### src/rtl/demux_pkg.sv
// Shared constants, types and helpers for the demux1pn_buf channel router.
package demux_pkg;

    localparam int          STAT_W   = 16;
    localparam logic [15:0] STAT_MAX = 16'hFFFF;

    typedef enum logic {
        SLOT_EMPTY = 1'b0,
        SLOT_FULL  = 1'b1
    } slot_state_e;

    // A select port must be at least one bit wide even for degenerate counts.
    function automatic int sel_width(input int n);
        return (n < 2) ? 1 : $clog2(n);
    endfunction

endpackage

### src/rtl/demux_slot.sv
// One-entry output buffer: holds a single beat until its consumer pops it.
module demux_slot
    import demux_pkg::*;
#(
    parameter int WIDTH = 8
) (
    input  logic             clk,
    input  logic             rst,
    input  logic             push_i,
    input  logic             pop_i,
    input  logic [WIDTH-1:0] data_i,
    output logic             valid_o,
    output logic [WIDTH-1:0] data_o
);

    slot_state_e      state_q, state_d;
    logic [WIDTH-1:0] data_q, data_d;

    // A push while full is a pass-through refill; data is never cleared on pop.
    always_comb begin
        state_d = state_q;
        data_d  = data_q;
        case (state_q)
            SLOT_EMPTY: begin
                if (push_i) begin
                    state_d = SLOT_FULL;
                    data_d  = data_i;
                end
            end
            SLOT_FULL: begin
                if (push_i) begin
                    state_d = SLOT_FULL;
                    data_d  = data_i;
                end else if (pop_i) begin
                    state_d = SLOT_EMPTY;
                end
            end
            default: state_d = SLOT_EMPTY;
        endcase
    end

    always_ff @(posedge clk or posedge rst) begin
        if (rst) begin
            state_q <= SLOT_EMPTY;
            data_q  <= '0;
        end else begin
            state_q <= state_d;
            data_q  <= data_d;
        end
    end

    assign valid_o = (state_q == SLOT_FULL);
    assign data_o  = data_q;

endmodule

### src/rtl/demux1pn_buf.sv
// 1:N_OUT valid/ready demux with a one-entry buffer per channel.
// Optional DEMUX_STATS_EN adds per-channel saturating pop counters (stat_cnt/stat_clr).
module demux1pn_buf
    import demux_pkg::*;
#(
    parameter  int WIDTH = 8,
    parameter  int N_OUT = 4,
    localparam int SEL_W = sel_width(N_OUT)
) (
    input  logic                   clk,
    input  logic                   rst,
    input  logic [WIDTH-1:0]       data_in,
    input  logic [SEL_W-1:0]       sel,
    input  logic                   in_valid,
    output logic                   in_ready,
    output logic [N_OUT*WIDTH-1:0] out_data,
    output logic [N_OUT-1:0]       out_valid,
    input  logic [N_OUT-1:0]       out_ready,
    output logic                   drop
`ifdef DEMUX_STATS_EN
    ,
    input  logic                   stat_clr,
    output logic [N_OUT*STAT_W-1:0] stat_cnt
`endif
);

    logic [N_OUT-1:0] selHit;
    logic             selInRange;
    logic [N_OUT-1:0] push;
    logic [N_OUT-1:0] pop;
    logic             drop_q, drop_d;

    // Decode by comparison rather than indexing so out-of-range selects stay safe.
    always_comb begin
        selHit = '0;
        for (int k = 0; k < N_OUT; k++) begin
            selHit[k] = (sel == SEL_W'(k));
        end
        selInRange = |selHit;
        in_ready   = !selInRange || (|(selHit & (~out_valid | out_ready)));
    end

    assign push   = (in_valid && in_ready) ? selHit : '0;
    assign pop    = out_valid & out_ready;
    assign drop_d = in_valid && !selInRange;

    always_ff @(posedge clk or posedge rst) begin
        if (rst) begin
            drop_q <= 1'b0;
        end else begin
            drop_q <= drop_d;
        end
    end

    assign drop = drop_q;

    for (genvar k = 0; k < N_OUT; k++) begin : g_slot
        demux_slot #(
            .WIDTH (WIDTH)
        ) u_slot (
            .clk     (clk),
            .rst     (rst),
            .push_i  (push[k]),
            .pop_i   (pop[k]),
            .data_i  (data_in),
            .valid_o (out_valid[k]),
            .data_o  (out_data[k*WIDTH +: WIDTH])
        );
    end

`ifdef DEMUX_STATS_EN
    // Clear wins over a same-cycle pop; counters stick at their maximum.
    for (genvar k = 0; k < N_OUT; k++) begin : g_stat
        logic [STAT_W-1:0] cnt_q;

        always_ff @(posedge clk or posedge rst) begin
            if (rst) begin
                cnt_q <= '0;
            end else if (stat_clr) begin
                cnt_q <= '0;
            end else if (pop[k] && (cnt_q != STAT_MAX)) begin
                cnt_q <= cnt_q + 1'b1;
            end
        end

        assign stat_cnt[k*STAT_W +: STAT_W] = cnt_q;
    end
`endif

endmodule
### config.mk
export PLATFORM = ihp-sg13g2
export DESIGN_NAME = demux1pn_buf
export DESIGN_NICKNAME = d
export VERILOG_FILES = /design/src/rtl/demux_pkg.sv /design/src/rtl/demux_slot.sv /design/src/rtl/demux1pn_buf.sv
export SDC_FILE = /design/constraint.sdc
export NUM_CORES = 1
export LEC_CHECK = 0
export BUFFER_PORTS_ARGS = -buffer_cell sg13g2_buf_2
export CORE_MARGIN = 17
export CORE_UTILIZATION = 50
export DETAILED_ROUTE_END_ITERATION = 10
export HOLD_SLACK_MARGIN = 0.08
export PLACE_DENSITY = 0.81
export SLEW_MARGIN = 20
export SYNTH_ARGS = -nofsm -noshare
export SYNTH_HDL_FRONTEND = slang
export SYNTH_SLANG_ARGS = --single-unit
### constraint.sdc
create_clock -name clk -period 1 [get_ports clk]
set_input_delay 0.1 -clock clk [delete_from_list [all_inputs] [get_ports clk]]
set_output_delay 0.1 -clock clk [all_outputs]
set_load 0.02 [all_outputs]
### ihp-sg13g2_excerpts/config.mk
# Excerpt of ihp-sg13g2/config.mk
# The design's config.mk overrides what is set with ?=.
export DONT_USE_CELLS += \
sg13g2_lgcp_1 \
sg13g2_sighold \
sg13g2_slgcp_1 \
sg13g2_dfrbp_2
export CORE_MARGIN ?= 17.5
export PLACE_DENSITY ?= 0.65
export MIN_ROUTING_LAYER    ?= Metal2
export MAX_ROUTING_LAYER    ?= Metal5
### ihp-sg13g2_excerpts/tech.lef
# Excerpt of ihp-sg13g2/lef/sg13g2_tech.lef
LAYER Metal1
  TYPE ROUTING ;
  DIRECTION HORIZONTAL ;
  PITCH 0.42 ;
  WIDTH 0.16 ;
END Metal1
LAYER Metal2
  TYPE ROUTING ;
  DIRECTION VERTICAL ;
  PITCH 0.48 ;
  WIDTH 0.20 ;
END Metal2
LAYER Metal3
  TYPE ROUTING ;
  DIRECTION HORIZONTAL ;
  PITCH 0.42 ;
  WIDTH 0.20 ;
END Metal3
LAYER Metal4
  TYPE ROUTING ;
  DIRECTION VERTICAL ;
  PITCH 0.48 ;
  WIDTH 0.20 ;
END Metal4
LAYER Metal5
  TYPE ROUTING ;
  DIRECTION HORIZONTAL ;
  PITCH 0.42 ;
  WIDTH 0.20 ;
END Metal5
# Excerpt of ihp-sg13g2/lef/sg13g2_stdcell.lef
SITE CoreSite
  CLASS CORE ;
  SIZE 0.48 BY 3.78 ;
END CoreSite
### ihp-sg13g2_excerpts/setRC.tcl
# Excerpt of ihp-sg13g2/setRC.tcl
# Resistance in kohm and capacitance in pF, per um of wire. Final timing uses extracted values instead.
set_layer_rc -layer Metal2 -resistance 2.53519E-03 -capacitance 1.69121E-04
set_layer_rc -layer Metal3 -resistance 1.54329E-03 -capacitance 1.82832E-04
set_layer_rc -layer Metal4 -resistance 6.31424E-04 -capacitance 1.66454E-04
set_layer_rc -layer Metal5 -resistance 6.84051E-04 -capacitance 8.57431E-05
set_wire_rc -signal -resistance 2.07259E-03 -capacitance 1.73072E-04
set_wire_rc -clock -resistance 2.48603E-03 -capacitance 1.44812E-04
### ihp-sg13g2_excerpts/cells.lib
/* An excerpt, not the whole library; the values are those that the flow read. It holds, for a
   selection of cell families, the type with the most total area after synthesis (run 1). It also
   covers part of the worst setup path after layout (run 1). Delay tables are given for some arcs of
   that path. Other cells, attributes and tables are omitted. */
/* ihp-sg13g2/lib/sg13g2_stdcell_typ_1p20V_25C.lib */
library (sg13g2_stdcell_typ_1p20V_25C) {
  delay_model : table_lookup;
  capacitive_load_unit (1,pf);
  leakage_power_unit : "1pW";
  time_unit : "1ns";
  voltage_unit : "1V";
  nom_temperature : 25;
  nom_voltage : 1.2;
  operating_conditions (sg13g2_stdcell_typ_1p20V_25C) {
    process : 1;
    temperature : 25;
    voltage : 1.2;
  }
  lu_table_template (TIMING_DELAY_7x7ds1) {
    variable_1 : input_net_transition;
    variable_2 : total_output_net_capacitance;
  }
  cell (sg13g2_and4_1) {
    area : 14.5152;
    cell_leakage_power : 151.909;
    pin (X) {
      direction : "output";
      function : "(A*B*C*D)";
      max_capacitance : 0.3;
    }
    pin (A) {
      direction : "input";
      capacitance : 0.00236977;
    }
    pin (B) {
      direction : "input";
      capacitance : 0.00249579;
    }
    pin (C) {
      direction : "input";
      capacitance : 0.00249119;
    }
    pin (D) {
      direction : "input";
      capacitance : 0.00249915;
    }
  }
  cell (sg13g2_buf_2) {
    area : 9.072;
    pin (X) {
      direction : "output";
      function : "A";
      max_capacitance : 0.6;
      timing () {
        related_pin : "A";
        timing_sense : positive_unate;
        timing_type : combinational;
        cell_fall (TIMING_DELAY_7x7ds1) {
          index_1 ("0.0186, 0.0966, 0.174, 0.3294, 0.6408, 1.263, 2.5074");
          index_2 ("0.001, 0.0468, 0.078, 0.1296, 0.216, 0.36, 0.6");
          values ( \
            "0.0610477, 0.122568, 0.157706, 0.215185, 0.311077, 0.470558, 0.736255", \
            "0.0973287, 0.160149, 0.195372, 0.252816, 0.348678, 0.508213, 0.773823", \
            "0.121182, 0.185907, 0.221283, 0.278717, 0.374545, 0.533945, 0.799671", \
            "0.154834, 0.224317, 0.259635, 0.317004, 0.4127, 0.572011, 0.837483", \
            "0.200369, 0.278554, 0.314848, 0.371552, 0.466412, 0.625818, 0.890958", \
            "0.25536, 0.348347, 0.386094, 0.442896, 0.537948, 0.696205, 0.961124", \
            "0.323575, 0.436744, 0.478766, 0.539276, 0.635419, 0.794093, 1.05872" \
          );
        }
      }
    }
    pin (A) {
      direction : "input";
      capacitance : 0.00261926;
    }
  }
  cell (sg13g2_buf_8) {
    area : 23.5872;
    cell_leakage_power : 692.69;
    pin (X) {
      direction : "output";
      function : "A";
      max_capacitance : 2.4;
    }
    pin (A) {
      direction : "input";
      capacitance : 0.00856578;
    }
  }
  cell (sg13g2_dfrbpq_1) {
    area : 48.9888;
    cell_leakage_power : 510.516;
    pin (Q) {
      direction : "output";
      function : "IQ";
      max_capacitance : 0.3;
      timing () {
        related_pin : "CLK";
        timing_sense : non_unate;
        timing_type : rising_edge;
        cell_rise (TIMING_DELAY_7x7ds1) {
          index_1 ("0.0186, 0.0966, 0.174, 0.3294, 0.6408, 1.263, 2.5074");
          index_2 ("0.001, 0.0234, 0.039, 0.0648, 0.108, 0.18, 0.3");
          values ( \
            "0.156312, 0.221556, 0.264872, 0.336742, 0.456284, 0.655461, 0.98727", \
            "0.193883, 0.259702, 0.303134, 0.374646, 0.494267, 0.693571, 1.02603", \
            "0.219552, 0.28525, 0.328671, 0.400172, 0.519756, 0.718981, 1.05283", \
            "0.258003, 0.323679, 0.367198, 0.438686, 0.558207, 0.75734, 1.0894", \
            "0.313349, 0.378983, 0.422406, 0.494019, 0.613563, 0.812697, 1.14462", \
            "0.389671, 0.455303, 0.498808, 0.570266, 0.689911, 0.889149, 1.22102", \
            "0.492522, 0.55849, 0.601935, 0.673454, 0.793027, 0.992345, 1.32417" \
          );
        }
      }
    }
    pin (CLK) {
      direction : "input";
      capacitance : 0.00276968;
    }
    pin (D) {
      direction : "input";
      capacitance : 0.00141962;
    }
    pin (RESET_B) {
      direction : "input";
      capacitance : 0.00508666;
    }
    ff (IQ,IQN) {
      clear : "RESET_B'";
      clocked_on : "CLK";
      next_state : "D";
    }
  }
  cell (sg13g2_mux2_1) {
    area : 18.144;
    cell_leakage_power : 246.339;
    pin (X) {
      direction : "output";
      function : "(!S*A0)+(S*A1)";
      max_capacitance : 0.3;
    }
    pin (A0) {
      direction : "input";
      capacitance : 0.00278055;
    }
    pin (A1) {
      direction : "input";
      capacitance : 0.00288461;
    }
    pin (S) {
      direction : "input";
      capacitance : 0.00505031;
    }
  }
  cell (sg13g2_mux4_1) {
    area : 38.1024;
    pin (X) {
      direction : "output";
      function : "(A0*(!S0*!S1))+(A1*(S0*!S1))+(A2*(!S0*S1))+(A3*(S0*S1))";
      max_capacitance : 0.3;
      timing () {
        related_pin : "A1";
        timing_sense : positive_unate;
        timing_type : combinational;
        cell_fall (TIMING_DELAY_7x7ds1) {
          index_1 ("0.0186, 0.0966, 0.174, 0.3294, 0.6408, 1.263, 2.5074");
          index_2 ("0.001, 0.0234, 0.039, 0.0648, 0.108, 0.18, 0.3");
          values ( \
            "0.161784, 0.241322, 0.280499, 0.340712, 0.43776, 0.597447, 0.862654", \
            "0.192336, 0.271941, 0.311543, 0.371484, 0.468442, 0.628528, 0.893394", \
            "0.216692, 0.296882, 0.336367, 0.396693, 0.493791, 0.653457, 0.920638", \
            "0.256637, 0.339078, 0.379203, 0.440079, 0.53723, 0.697211, 0.962652", \
            "0.315771, 0.403541, 0.445125, 0.50648, 0.6045, 0.764635, 1.03021", \
            "0.395719, 0.493291, 0.53735, 0.601182, 0.699297, 0.859966, 1.12575", \
            "0.497714, 0.614006, 0.662082, 0.730227, 0.83108, 0.993631, 1.25928" \
          );
        }
      }
    }
    pin (A0) {
      direction : "input";
      capacitance : 0.0027824;
    }
    pin (A1) {
      direction : "input";
      capacitance : 0.00275974;
    }
    pin (A2) {
      direction : "input";
      capacitance : 0.00278105;
    }
    pin (A3) {
      direction : "input";
      capacitance : 0.00284281;
    }
    pin (S0) {
      direction : "input";
      capacitance : 0.00824878;
    }
    pin (S1) {
      direction : "input";
      capacitance : 0.00501805;
    }
  }
  cell (sg13g2_nand2b_1) {
    area : 9.072;
    cell_leakage_power : 128.618;
    pin (Y) {
      direction : "output";
      function : "!(!A_N*B)";
      max_capacitance : 0.3;
    }
    pin (A_N) {
      direction : "input";
      capacitance : 0.00224218;
    }
    pin (B) {
      direction : "input";
      capacitance : 0.00302537;
    }
  }
}
# The excerpt's cells in the synthesized netlist (run 1)
# synth_cell_usage
cell	count	total_area_um2
dfrbpq_1	36	1763.6
mux2_1	32	580.6
buf_8	4	94.3
mux4_1	1	38.1
nand2b_1	4	36.3
and4_1	2	29.0
types not in the excerpt (8)	18	148.8
total	97	2690.8

# Worst setup path after layout (run 1), arc by arc
# Loads are pin plus wire capacitance. Wire resistance can move a delay away from a plain table lookup.
# layout_path_start
path_kind	flip-flop to output port
launch_clk_at_ns	0.2139
# layout_arcs
cell	arc	edge_in_out	input_wire_delay_ns	input_transition_ns	fanout	output_load_pF	arc_delay_ns	t_out_ns
dfrbpq_1	CLK -> Q	rise -> rise	0.0000	0.0387	2	0.0129	0.2006	0.4146
nand2b_1	B -> Y	rise -> fall	0.0003	0.0612	3	0.0146	0.1122	0.5270
mux4_1	A1 -> X	fall -> fall	0.0001	0.0978	1	0.0031	0.2000	0.7271
buf_2	A -> X	fall -> fall	0.0000	0.0383	1	0.0243	0.1013	0.8285
# layout_path_end
arrival_ns	0.8289
required_time_ns	0.9000
slack_ns	0.0711

==> impl_metrics.yaml, run 1 <==
timing:
  clock_skew_ps: 2.193
  fanout_violations: 0
  layout_setup_ws_ps: 71.06
  finalSetupTns_ps: 0
  worstMarginPinSlew_ps: 217.6
  hold_violations: 0
  rsz_0062_raised_after_global_routing: "false"
  fmax_ghz: 1.076
  slew-limit-headroom_pct: 91.32
  finalWorstPathRequiredPeriod_ps: 928.9
  final-setup-viol-count: 0
  final_min_period_over_clock_period_pct: 92.89
  drv_slew: 0
die:
  chipHeight_um: 107.4
  n_tap_cell: 0
  number_of_core_rows: 18
  floorplan.die.width_um: 107.4
  area_inside_the_core_boundary_um2: 4964
  io-pin-count: 55
  fp.dieArea_um2: 11530
  starting_utilization_of_the_core_area_pct: 54.20
setup_path:
  worst_setup_path_start_kind: "register"
  cp_data_required_time_ps: 900
  max_stage_delay_ps: 200
  critical_path.endpoint_type: "primary output"
  crit_path_max_fanout: 3
  worstPathCellList: "nand2b_1, mux4_1, buf_2"
  worstSetupPathType: "register to primary output"
  critical_path_s_slowest_cell: "sg13g2_dfrbpq_1"
  worst_ep_arrival_time_ps: 830
global_route:
  grt_first_pass_wirelength_um: 7711
  pin_count_of_the_biggest_net_entering_global_routing: 9
  globalRoute.totalOverflow: 0
  grt_util_all_layers_pct: 6.451
  antenna_found_initial: 0
  via_count_of_the_first_global_routing_pass: 1099
synthesis:
  synthXorXnorAreaFrac_pct: 0
  synth_compound_area_share_pct: 0.6743
  yosys.cell_types.count: 14
  syn_inst: 97
  synth.area.mux_share_pct: 22.99
  synth_area_per_cell_um2: 27.74
  ys_warn_count: 1
  synth.net_count: 114
  synth_area_um2: 2691
  synth_comb_area_leader: "multiplexers"
  yosys.area_share.simple_pct: 5.260
  synth-seq-cells: 36
  sequential_element_share_of_the_synthesized_area_pct: 65.54
final_layout:
  post-route-util_pct: 66.67
  design.final.nets: 184
  most_frequent_cells_in_the_layout: "57 x sg13g2_buf_2, 36 x sg13g2_dfrbpq_1, 32 x sg13g2_mux2_1"
  num_antenna_cells: 0
  final_cell_area_um2: 3309
  final_common_cell: "sg13g2_buf_2"
  drive_gt1_share_pct: 39.64
  flow.area_growth_from_synthesis_pct: 22.99
clock_tree:
  cts.sink_count: 36
  cts.clk_slew.worst_paths_ps: 40
  ctsRootBufferMaster: "sg13g2_buf_4"
  cts-root-to-sink-buffers: 2
  number_of_cts_inserted_buffers: 9
  postCtsResizedCells: 0
  cts_tree: "built"
  cts-hold-fix-buffers: 0
  clock_latency_ps: 220
  cts_setup_buffers: 0
  htree_levels: 3
placement:
  place_congestion: 0.5127
  worst_setup_slack_post_dpl_ps: 94.20
  place.detailed.hpwl_um: 4124
  port-buffer-count: 53
  placedInstanceArea_um2: 3157
power_and_ir_drop:
  pwr_density_cell_nw_per_um2: 1113
  static-leakage-power_nw: 127.3
  max-vdd-ir-drop_mv: 6.256
worst_hold_path:
  holdCritPathClass: "input port to register"
run_status:
  outcome: "completed"
detailed_routing:
  detail_route.vias_per_cell: 5.799
  routedWlPerCell_um: 30.05
  postRouteAntennaNets: 0
  drt_first_iter_violations: 46
  routed_wl_um: 5079
  dr.pass1.iters: 4
  routed-via-count: 980
  drc: 0
run:
  timing.max_cap.violations: 0
[routing by layer]
layer	vias up	track usage, %	routed length (um)
Metal5	-	0	0
Metal4	0	0	30
Metal3	7	10.87	2551
Metal2	468	15.46	2498
Metal1	505	-	-
[final timing paths]
check	from	to	slack [ps]	depth (start not counted)
worst max-delay path	g_slot[2].u_slot.valid_o	in_ready	70	3
worst min-delay path	data_in[6]	g_slot[0].u_slot.data_o[6]	90	2
worst max register to register	g_slot[1].u_slot.valid_o	g_slot[1].u_slot.data_o[6]	130	4
worst min register to register	g_slot[3].u_slot.data_o[6]	g_slot[3].u_slot.data_o[6]	320	1
max in group asynchronous	rst	g_slot[3].u_slot.data_o[0]	450	4
min in group asynchronous	rst	g_slot[1].u_slot.data_o[5]	210	2
[registers in the layout, indices dropped and copies added, names as in the netlist]
signal	cells
g_slot.u_slot.data_o	32
g_slot.u_slot.valid_o	4
[cell families after synthesis]
kind of cell,Yosys count
flops,36
mux,33
simple gates,14
buf+inv,11
compound gates,2
other cells,1
[cell usage after synthesis, drive strengths merged]
cell | instances | area [um2]
dfrbpq | 36 | 1764
mux2 | 32 | 580.6
buf | 9 | 130.6
nand2 | 4 | 29.03
nand2b | 4 | 36.29
and3 | 2 | 25.40
and4 | 2 | 29.03
inv | 2 | 10.89
o21ai | 2 | 18.14
mux4 | 1 | 38.10
nand3 | 1 | 9.072
nor2b | 1 | 12.70
tielo | 1 | 7.258
[power by group]
| group | switching [mW] | internal [mW] |
|---|---|---|
| Sequential | 0.0944 | 2.28 |
| Combinational | 0.334 | 0.312 |
| Clock | 0.321 | 0.341 |
[cell type report]
class	count	area, um2
Inverter	2	10.89
Fill cell	231	1655
Timing Repair Buffer	68	596.9
Clock buffer	9	130.6
Multi-Input combinational cell	49	778.4
Sequential cell	36	1764
Clock inverter	4	21.77
Tie cell	1	7.258
[critical path, delay by kind of cell (launching register included)]
| kind | cells | cell delay [ps] |
|---|---|---|
| buffers and inverters | 1 | 100 |
| DFF | 1 | 200 |
| muxes | 1 | 200 |
| and+or+nand+nor | 1 | 110 |
[metrics by stage]
stage	hold WS [ps]	std cells	power (mW)
CTS	88.38	169	3.710
global route	83.30	169	3.823
floorplan	181.2	97	2.742
detailed placement	305.8	156	3.049
global placement	304.6	156	3.026
finish	93.83	169	3.682
Note: power is estimated with default switching activity, not from simulation.
==> run 2: changes to the inputs <==
--- a/config.mk
+++ b/config.mk
@@ -10,7 +10,7 @@
 export CORE_UTILIZATION = 50
 export DETAILED_ROUTE_END_ITERATION = 10
 export HOLD_SLACK_MARGIN = 0.08
-export PLACE_DENSITY = 0.81
+export PLACE_DENSITY = 0.91
 export SLEW_MARGIN = 20
 export SYNTH_ARGS = -nofsm -noshare
 export SYNTH_HDL_FRONTEND = slang
==> impl_metrics.yaml, run 2 (synthesis gave the netlist of run 1 again) <==
timing:
  fanout_violations: 0
  fmax_ghz: 1.079
  slew-limit-headroom_pct: 90.64
  finalSetupTns_ps: 0
  final_min_period_over_clock_period_pct: 92.71
  final-setup-viol-count: 0
  hold_violations: 0
  drv_slew: 0
  rsz_0062_raised_after_global_routing: "false"
  clock_skew_ps: 3.927
  finalWorstPathRequiredPeriod_ps: 927.1
  worstMarginPinSlew_ps: 234.7
worst_hold_path:
  holdCritPathClass: "input port to register"
  worst_hold_path.num_cells: 3
  hold_end: "g_slot[2].u_slot.valid_o"
  worstHoldStart: "sel[1]"
final_layout:
  num_antenna_cells: 0
  drive_gt1_share_pct: 40.12
  final_common_cell: "sg13g2_buf_2"
  most_frequent_cells_in_the_layout: "55 x sg13g2_buf_2, 36 x sg13g2_dfrbpq_1, 32 x sg13g2_mux2_1"
  post-route-util_pct: 67.47
  design.final.nets: 182
  seq_area_um2: 1764
  multi_input_gate_area_um2: 783.8
  fillCellCount: 240
  largest_register_ff_count: 32
  flow.area_growth_from_synthesis_pct: 24.48
global_route:
  grt_first_pass_wirelength_um: 7531
  pin_count_of_the_biggest_net_entering_global_routing: 9
  globalRoute.totalOverflow: 0
  grt_util_all_layers_pct: 6.386
  via_count_of_the_first_global_routing_pass: 1059
  antenna_found_initial: 0
die:
  n_tap_cell: 0
  floorplan.die.width_um: 107.4
  fp.dieArea_um2: 11530
  number_of_core_rows: 18
  starting_utilization_of_the_core_area_pct: 54.20
  area_inside_the_core_boundary_um2: 4964
  io-pin-count: 55
  chipHeight_um: 107.4
power_and_ir_drop:
  static-leakage-power_nw: 123.2
  max-vdd-ir-drop_mv: 2.980
  pwr_density_cell_nw_per_um2: 1103
placement:
  port-buffer-count: 53
  place.detailed.hpwl_um: 4044
  place_congestion: 0.5346
setup_path:
  reg_to_reg_end: "g_slot[1].u_slot.data_o[4]"
  timing.rr.start: "g_slot[1].u_slot.valid_o"
  worstSetupPathType: "register to primary output"
  critical_path_s_slowest_cell: "sg13g2_mux4_1"
  timing.reg2reg.worst_path_depth: 4
  worst_setup_path_start_kind: "register"
  worstPathCellList: "nand2b_1, mux4_1, buf_2"
  crit_path_max_fanout: 3
  ff2ff_setup_slack_ps: 120
  worst_ep_arrival_time_ps: 830
  critical_path.endpoint_type: "primary output"
  max_stage_delay_ps: 220
  cp_data_required_time_ps: 900
clock_tree:
  number_of_cts_inserted_buffers: 9
  cts_tree: "built"
  ctsRootBufferMaster: "sg13g2_buf_4"
  cts.clk_slew.worst_paths_ps: 40
  cts_setup_buffers: 0
  clock_latency_ps: 220
  cts-root-to-sink-buffers: 2
  cts.sink_count: 36
  htree_levels: 3
detailed_routing:
  drt_first_iter_violations: 53
  drc: 0
  dr.pass1.iters: 4
  detail_route.vias_per_cell: 5.862
  routed-via-count: 979
  routedWlPerCell_um: 30.36
  routed_wl_um: 5070
  postRouteAntennaNets: 0
run_status:
  outcome: "completed"
run:
  timing.max_cap.violations: 0
## run 2: report_power, final
part / internal [mW] / switching, mW / total (mW)
sequential: 2.28 / 0.0953 / 2.37
clock: 0.341 / 0.325 / 0.666
combinational: 0.320 / 0.334 / 0.654
total: 2.94 / 0.754 / 3.69
## run 2: layout make-up
type | instances | share of cell area [%]
Sequential cell | 36 | 52.65
Multi-Input combinational cell | 49 | 23.40
Timing Repair Buffer | 66 | 18.85
Clock buffer | 9 | 3.900
Clock inverter | 4 | 0.6501
Inverter | 2 | 0.3250
Tie cell | 1 | 0.2167
## run 2: repair_timing
item                                   4_1_cts  5_1_grt
endpoints found under the hold margin        0        4
resized for setup                            0        1
setup endpoints to repair                    0        1
hold buffers                                 0        4
## run 2: worst max-delay path by stage
stage	startpoint	to	slack, ps	cells past startpoint
final	g_slot[3].u_slot.valid_o	in_ready	70	3
after global routing	g_slot[3].u_slot.valid_o	in_ready	10	3
after CTS	g_slot[0].u_slot.valid_o	in_ready	50	3
after detailed placement	in_valid	g_slot[2].u_slot.data_o[5]	50	4
after global placement	in_valid	g_slot[2].u_slot.data_o[4]	110	4
after floorplan	rst	g_slot[0].u_slot.data_o[0]	70	1
## run 2: layer usage
layer	routed length, um	share of wire, %	track usage (%)	vias up
Metal4	42	0.83	0	0
Metal3	2458	48	10.35	7
Metal1	-	-	-	501
Metal5	0	0	0	-
Metal2	2569	51	15.84	471
## run 2: through the flow
step / total power [mW] / setup slack (ps) / std cells / instance area [um2] / hold slack [ps]
2_1_floorplan: 2.742 / 66.88 / 97 / 2691 / 181.2
3_3_place_gp: 3.023 / 106.3 / 150 / 3126 / 294.8
3_5_place_dp: 3.047 / 52.07 / 150 / 3126 / 309.9
4_1_cts: 3.713 / 52.41 / 163 / 3279 / 86.44
5_1_grt: 3.839 / 11.83 / 167 / 3349 / 80.42
6_report: 3.695 / 72.85 / 167 / 3349 / 93.18
## run 2: critical path, delay by kind of cell, from the launching register on
kind	cells	cell delay [ps]
muxes	1	220
DFF	1	190
buffers and inverters	1	110
and+or+nand+nor	1	100
